File: src/rtl/if2dec_fifo.sv
// if2dec_fifo: decoupling FIFO between instruction fetch and decode.
//
// Payload layout (WIDTH = 97): [31:0] PC, [63:32] instruction,
// [95:64] predicted address, [96] predicted-taken flag.
//
// Ports:
//   clk         clock, rising edge
//   reset_n     asynchronous active-low reset
//   DIN_SI      payload from fetch
//   PUSH_SI     write request
//   POP_SD      read request from decode
//   FLUSH_SD    discard all contents (overrides push/pop)
//   DOUT_RI     head-entry payload (valid only while EMPTY_SI=0)
//   EMPTY_SI    no valid entry visible at the output
//   FULL_SI     occupancy == DEPTH
//   COUNT_SI    occupancy, 0..DEPTH
//   OVF_ERR_SI  sticky: push dropped while full
//   UDF_ERR_SI  sticky: pop issued while empty
//
// Optional feature: define IF2DEC_FIFO_BYPASS_EN to let a push into an empty
// FIFO appear at the output in the same cycle (and be consumed directly by a
// same-cycle pop).

module if2dec_fifo #(
  parameter int unsigned WIDTH = 97,
  parameter int unsigned DEPTH = 4,
  parameter int unsigned PTR_W = $clog2(DEPTH)
) (
  input  logic             clk,
  input  logic             reset_n,
  input  logic [WIDTH-1:0] DIN_SI,
  input  logic             PUSH_SI,
  input  logic             POP_SD,
  input  logic             FLUSH_SD,
  output logic [WIDTH-1:0] DOUT_RI,
  output logic             EMPTY_SI,
  output logic             FULL_SI,
  output logic [PTR_W:0]   COUNT_SI,
  output logic             OVF_ERR_SI,
  output logic             UDF_ERR_SI
);

  localparam logic [PTR_W:0] CntFull = PTR_W'(0) | (PTR_W+1)'(DEPTH);

  logic [WIDTH-1:0] mem_q [DEPTH];
  logic [PTR_W-1:0] wr_ptr_q, wr_ptr_d;
  logic [PTR_W-1:0] rd_ptr_q, rd_ptr_d;
  logic [PTR_W:0]   cnt_q, cnt_d;
  logic             ovf_q, ovf_d;
  logic             udf_q, udf_d;

  logic stored_empty;
  logic bypass;       // empty FIFO with a live push: output shows DIN_SI
  logic bypass_take;  // bypassed payload consumed by a same-cycle pop
  logic push_acc;
  logic pop_acc;

  assign stored_empty = (cnt_q == '0);

`ifdef IF2DEC_FIFO_BYPASS_EN
  assign bypass      = stored_empty && PUSH_SI && !FLUSH_SD;
`else
  assign bypass      = 1'b0;
`endif
  assign bypass_take = bypass && POP_SD;

  // Outputs: status comes from registers only, except the bypass path.
  assign EMPTY_SI   = stored_empty && !bypass;
  assign FULL_SI    = (cnt_q == CntFull);
  assign COUNT_SI   = cnt_q;
  assign DOUT_RI    = bypass ? DIN_SI : mem_q[rd_ptr_q];
  assign OVF_ERR_SI = ovf_q;
  assign UDF_ERR_SI = udf_q;

  // A full FIFO with a simultaneous pop frees the slot for the push.
  assign push_acc = PUSH_SI && (!FULL_SI || POP_SD) && !FLUSH_SD && !bypass_take;
  assign pop_acc  = POP_SD && !stored_empty && !FLUSH_SD;

  always_comb begin
    wr_ptr_d = wr_ptr_q;
    rd_ptr_d = rd_ptr_q;
    cnt_d    = cnt_q;
    ovf_d    = ovf_q;
    udf_d    = udf_q;

    if (FLUSH_SD) begin
      // Flush discards any same-cycle push/pop without flagging errors.
      wr_ptr_d = '0;
      rd_ptr_d = '0;
      cnt_d    = '0;
    end else begin
      if (push_acc) wr_ptr_d = wr_ptr_q + 1'b1;
      if (pop_acc)  rd_ptr_d = rd_ptr_q + 1'b1;

      if (push_acc && !pop_acc) begin
        cnt_d = cnt_q + 1'b1;
      end else if (pop_acc && !push_acc) begin
        cnt_d = cnt_q - 1'b1;
      end

      if (PUSH_SI && FULL_SI && !POP_SD) ovf_d = 1'b1;
      if (POP_SD && EMPTY_SI)            udf_d = 1'b1;
    end
  end

  always_ff @(posedge clk or negedge reset_n) begin
    if (!reset_n) begin
      wr_ptr_q <= '0;
      rd_ptr_q <= '0;
      cnt_q    <= '0;
      ovf_q    <= 1'b0;
      udf_q    <= 1'b0;
    end else begin
      wr_ptr_q <= wr_ptr_d;
      rd_ptr_q <= rd_ptr_d;
      cnt_q    <= cnt_d;
      ovf_q    <= ovf_d;
      udf_q    <= udf_d;
    end
  end

  always_ff @(posedge clk or negedge reset_n) begin
    if (!reset_n) begin
      for (int i = 0; i < DEPTH; i++) begin
        mem_q[i] <= '0;
      end
    end else if (push_acc) begin
      mem_q[wr_ptr_q] <= DIN_SI;
    end
  end

endmodule

File: config.mk
export PLATFORM = asap7
export DESIGN_NAME = if2dec_fifo
export DESIGN_NICKNAME = d
export VERILOG_FILES = /design/src/rtl/if2dec_fifo.sv
export SDC_FILE = /design/constraint.sdc
export NUM_CORES = 1
export LEC_CHECK = 0
export BUFFER_PORTS_ARGS = -buffer_cell BUFx4_ASAP7_75t_R
export CAP_MARGIN = 40
export CORE_ASPECT_RATIO = 0.7
export CORE_MARGIN = 1
export CORE_UTILIZATION = 60
export CORNER = TC
export DETAILED_ROUTE_END_ITERATION = 10
export PLACE_DENSITY_LB_ADDON = 0.08
export SLEW_MARGIN = 20
export SYNTH_ARGS = -nofsm -noshare
export SYNTH_HDL_FRONTEND = slang
export SYNTH_SLANG_ARGS = --single-unit
File: constraint.sdc
# times in ps, capacitances in fF
create_clock -name clk -period 300 [get_ports clk]
set_input_delay 15 -clock clk [delete_from_list [all_inputs] [get_ports clk]]
set_output_delay 15 -clock clk [all_outputs]
set_load 0.5 [all_outputs]
==> Word level (Yosys, flattened, before mapping) <==
Index checks and enable logic that the tools add are counted.
{ "word_totals": {"output_inout_bits": 104, "in_bits": 102, "register_bits": 397, "wordCells": 56} }
{ "op_classes": {"eq_ne": 1, "mux": 13, "bitwise_logic": 3, "reduce_logical": 23, "add_sub_neg": 4, "magnitude_cmp": 3} }
{ "ops": {"columns": ["op", "n"], "rows": [
  ["bitwise mux 388 bit", 1],
  ["two-way mux 97 bit", 3],
  ["binary-select mux 97 bit (select 2 bit)", 1],
  ["demux 97 bit (select 2 bit)", 1],
  ["logical AND 1 bit", 10],
  ["two-way mux 3 bit", 3],
  ["two-way mux 2 bit", 4],
  ["greater-or-equal comparator 3 bit, second input constant", 2],
  ["logical NOT 1 bit", 6],
  ["inverter 2 -> 3 bit", 2],
  ["adder 2 x 1 -> 2 bit, second input constant", 2],
  ["AND reduction 2 bit", 2],
  ["nonzero test 2 bit", 2],
  ["adder 3 x 1 -> 3 bit, second input constant", 1],
  ["== test 3 bit, second input constant", 1],
  ["logical NOT 3 bit", 1],
  ["less-than comparator 3 x 1 -> 1 bit, second input constant", 1],
  ["nonzero test 3 bit", 1],
  ["subtractor 3 x 1 -> 3 bit, second input constant", 1],
  ["logical OR 1 bit", 1],
  ["inverter 1 bit", 1]
]} }

==> Longest topological paths before layout <==
{ "depth": {"depth_word": 10, "mapped_depth": 7, "mapped_depth_nobuf": 4} }

==> Worst setup path before layout <==
OpenSTA, ideal clock, no wires.
{ "synth_timing": {"kind": "register to register", "from": "reg cnt_q[0] (netlist: COUNT_SI[0])", "to": "reg mem_q[10] (netlist name)", "arrival_ps": 262.1, "stages_incl_launch_ff": 8, "required_ps": 281.2, "period_less_slack_ps": 280.9, "n_path_buf": 3, "setup_slack_ps": 19.1, "setup_ps": 18.8, "cell_sequence": "DFFASRHQNx1 -> AND2x4 -> AOI211x1 -> AND3x1 -> BUFx3 -> BUFx4f -> BUFx4f -> OA21x2"} }
{ "synth_between": {"elab_chain_len": 5} }
{ "synth_rtl": {"columns": ["element", "line_no", "text"], "rows": [
  ["start: declaration", "48", "logic [PTR_W:0] cnt_q, cnt_d;"],
  ["start signal: assignment", "116", "cnt_q <= cnt_d;"],
  ["== test 3 bit", "69", "assign FULL_SI = (cnt_q == CntFull);"],
  ["logical NOT 1 bit", "76", "assign push_acc = PUSH_SI && (!FULL_SI || POP_SD) && !FLUSH_SD && !bypass_take;"],
  ["logical OR 1 bit", "76", null],
  ["logical AND 1 bit (2 in a row)", "76", null],
  ["end signal: indexed assignment", "125", "mem_q[i] <= '0;"],
  ["end signal: indexed assignment", "128", "mem_q[wr_ptr_q] <= DIN_SI;"],
  ["end: declaration", "45", "logic [WIDTH-1:0] mem_q [DEPTH];"]
]} }
No other way between the ends.
A chain may end at the register's enable or synchronous reset.

==> Final worst setup path <==
{ "layout_timing": {"from": "reg rd_ptr_q[0]", "to": "out DOUT_RI[54]"} }
{ "layout_between": {"elab_chain_len": 4} }
{ "layout_rtl": {"columns": ["element", "line_no", "text"], "rows": [
  ["start: declaration", "47", "logic [PTR_W-1:0] rd_ptr_q, rd_ptr_d;"],
  ["start signal: assignment", "115", "rd_ptr_q <= rd_ptr_d;"],
  ["inverter 2 -> 3 bit (implied by the code)", "71", "assign DOUT_RI = bypass ? DIN_SI : mem_q[rd_ptr_q];"],
  ["binary-select mux 97 bit (select 2 bit)", "71", null],
  ["two-way mux 97 bit (implied by the code) (2 in a row)", "71", null],
  ["end: declaration", "35", "output logic [WIDTH-1:0] DOUT_RI,"]
]} }
No other way between the ends. The select of a mux whose other input is x is not followed.

==> impl_metrics.ini <==
[global_routing]
grt_max_degree = 193
grtUsageTotal = 0.150
grt_overflow = 0
grt_pass1_wl_um = 12100
grt_pass1_vias = 23000

[setup_path]
critical_path_class = reg -> out
slowest_delay_ps = 68
r2r-start = wr_ptr_q[0]
end_kind = primary output
path_max_fanout = 29
cp-start-kind = register
critPathLaunch = rd_ptr_q[0]
arrival_ps = 343
required_ps = 285
crit_chain = BUFx6f > BUFx16f > NAND2x1 > OA211x2 > AO21x1 > BUFx4
cpMaxStageDelayCell = DFFASRHQNx1

[timing]
fin_crit_sh = 1.19
setup_ws_ps = -57.6
period_minus_slack_ps = 358
report.final.slew_viol_count = 0
hold_slack_ps = 1.09
finalSetupViolations = 239
setup_tns_ps = -8386
tightest_slew_ps = 310
rsz0062_at_grt = yes
finClkSkew_ps = 9.59
fmax_mhz = 2800
finalHoldViolations = 0
maxSlewHeadroom = 0.0322

[logic_synthesis]
synthArstFlopShare = 1.00
netlist.area_leader.share = 0.485
yosys_register_bits = 397
yosys_warnings = 1
yosys-top-cells-count = 489 x AO21x1, 399 x INVx1, 397 x DFFASRHQNx1
yosys-top-cells-area = DFFASRHQNx1 48%, AO21x1 14%, AND4x1 9.6%
syn-instance-count = 2339
synth_area_per_cell_sq_um = 0.133
ys_seq_area_frac = 0.485
syn-cell-area_sq_um = 311
synth_most_common_cell = AO21x1
yosys.area.top_type = DFFASRHQNx1
ys.flop_type = DFFASRHQNx1
synthDistinctLibCells = 24

[clock_tree]
clkSlewWorstSetupHoldPaths_ps = 19
root_buffer = BUFx8
cts_max_path_buffers = 3
cts_sinks = 397
cts_buffers = 21
clk_latency_ps = 92
htree_num_levels = 1
tritoncts = done

[pwr]
powerDensity_nw_per_um2 = 11800
vdd_ir_drop_max_mv = 7.01
p_leak_nw = 288
finalPower_w = 0.00451

[placed_design]
place_area_sq_um = 345
dp_hpwl_um = 4200
place_congestion = 0.568
numPortBuffers = 205

[final_layout]
post-route-util = 0.744
synthToLayoutAreaGrowth_pct = 23.0
fin_area_sq_um = 382
final_layout_size_suffix_gt1_frac = 0.274
antenna_cells = 0
nets = 3204
fill_cells = 2544

[floorplan]
dieArea_sq_um = 614
die_h_um = 21.0
rows = 70
die_w_um = 29.2
ios = 206
start_util = 0.605
core-area_sq_um = 513

[drt]
routed_via_density = 7.86
wl_per_cell_um = 2.42
dr.pass1.iters = 5
wirelength_um = 7960
drc = 0
drtAntennaViolNets = 0
drt_iter0_drc = 863
dr_total_vias = 25900

[hold_path]
hold_path.class = in -> async

[outcome]
violations = setup timing
outcome = complete, but fails checks

[flow_run]
maxCapViolations = 0
==> report_power, final <==
group	internal (W)	switching (W)	total, W
clock network	0.000511	0.000542	0.00105
logic	0.000764	0.000688	0.00145
registers	0.00178	0.000218	0.00200
==> through the flow <==
step	setup WS, ps	instances
2_1_floorplan	19.1	2735
3_3_place_gp	24.0	2942
3_5_place_dp	19.4	2942
4_1_cts	-48.9	3264
5_1_grt	-66.4	3289
6_report	-57.6	3289
==> logic make-up (layout without fill, tap and decap cells) <==
logic type / Yosys count / in the layout / synth area share
other: 1 / 397 / 0.000141
buffers and inverters: 638 / 1016 / 0.114
and+or+nand+nor: 610 / 610 / 0.190
DFF: 397 / 397 / 0.485
xor gates and xnor gates: 3 / 3 / 0.00155
AOI/OAI and AO/OA: 690 / 690 / 0.209
==> worst paths after layout <==
path | to | slack [ps] | cells past startpoint
max in group asynchronous | mem_q[265] | 233 | 5
min in group clk | mem_q[304] | 2 | 5
min reg2reg | mem_q[376] | 69 | 2
max | DOUT_RI[54] | -58 | 6
min | mem_q[14] | 1 | 5
max reg2reg | mem_q[15] | -57 | 4
==> area by class of cell <==
cell class                 count  area [sq um]  share of cell area
multi-input combinational   1303           126               0.330
tie                          397          17.4              0.0455
clock inverter                 7         0.583             0.00153
clock buffer                  27          7.17              0.0188
timing repair inverter         1        0.0437            0.000115
sequential                   397           150               0.394
tap                          176          5.13              0.0134
inverter                     399          17.5              0.0459
timing repair buffer         582          57.5               0.150
==> layout by cell type (no fill, tap or decap), types with 6 or more instances in the layout <==
cell type / instances
OA211x2: 97
BUFx10: 7
DFFASRHQNx1: 397
INVx1: 397
BUFx8: 11
OR3x1: 10
BUFx6f: 36
BUFx2: 291
BUFx3: 24
BUFx4: 174
NOR2x1: 99
AO21x1: 486
AND3x1: 6
TIEHIx1: 397
NAND2x2: 26
NAND2x1: 73
OA21x2: 98
BUFx16f: 23
INVx3: 7
AND4x1: 292
BUFx4f: 29
OR4x1: 98
BUFx12f: 11
==> state kept, by name, indices dropped and copies added (netlist names) <==
signal	count
mem_q	388
COUNT_SI	3
rd_ptr_q	2
wr_ptr_q	2
OVF_ERR_SI	1
UDF_ERR_SI	1
==> routing by layer <==
metal | up-vias | GRT usage | wire length [um]
M1 | 9104 | - | -
M2 | 13800 | 0.379 | 2490
M3 | 2723 | 0.299 | 3870
M4 | 241 | 0.0346 | 1400
M5 | 0 | 0.0235 | 197
M6 | 0 | 0 | 0
M7 | - | 0 | 0
==> worst max-delay path, delay by kind of cell (launching register included) <==
kind            cells  cell delay [ps]
buf+inv             3               86
flops               1               68
compound gates      2               60
simple gates        1               14
==> timing repair <==
| item | 4_1_cts | 5_1_grt |
|---|---|---|
| gates cloned | 4 | 10 |
| endpoints found under the setup margin | 97 | 251 |
| setup buffers | 3 | 7 |
| pin swaps | 0 | 40 |
| hold buffers | 281 | 7 |
| endpoints found under the hold margin | 493 | 13 |
No activity file was read; power rests on OpenSTA's default activity.
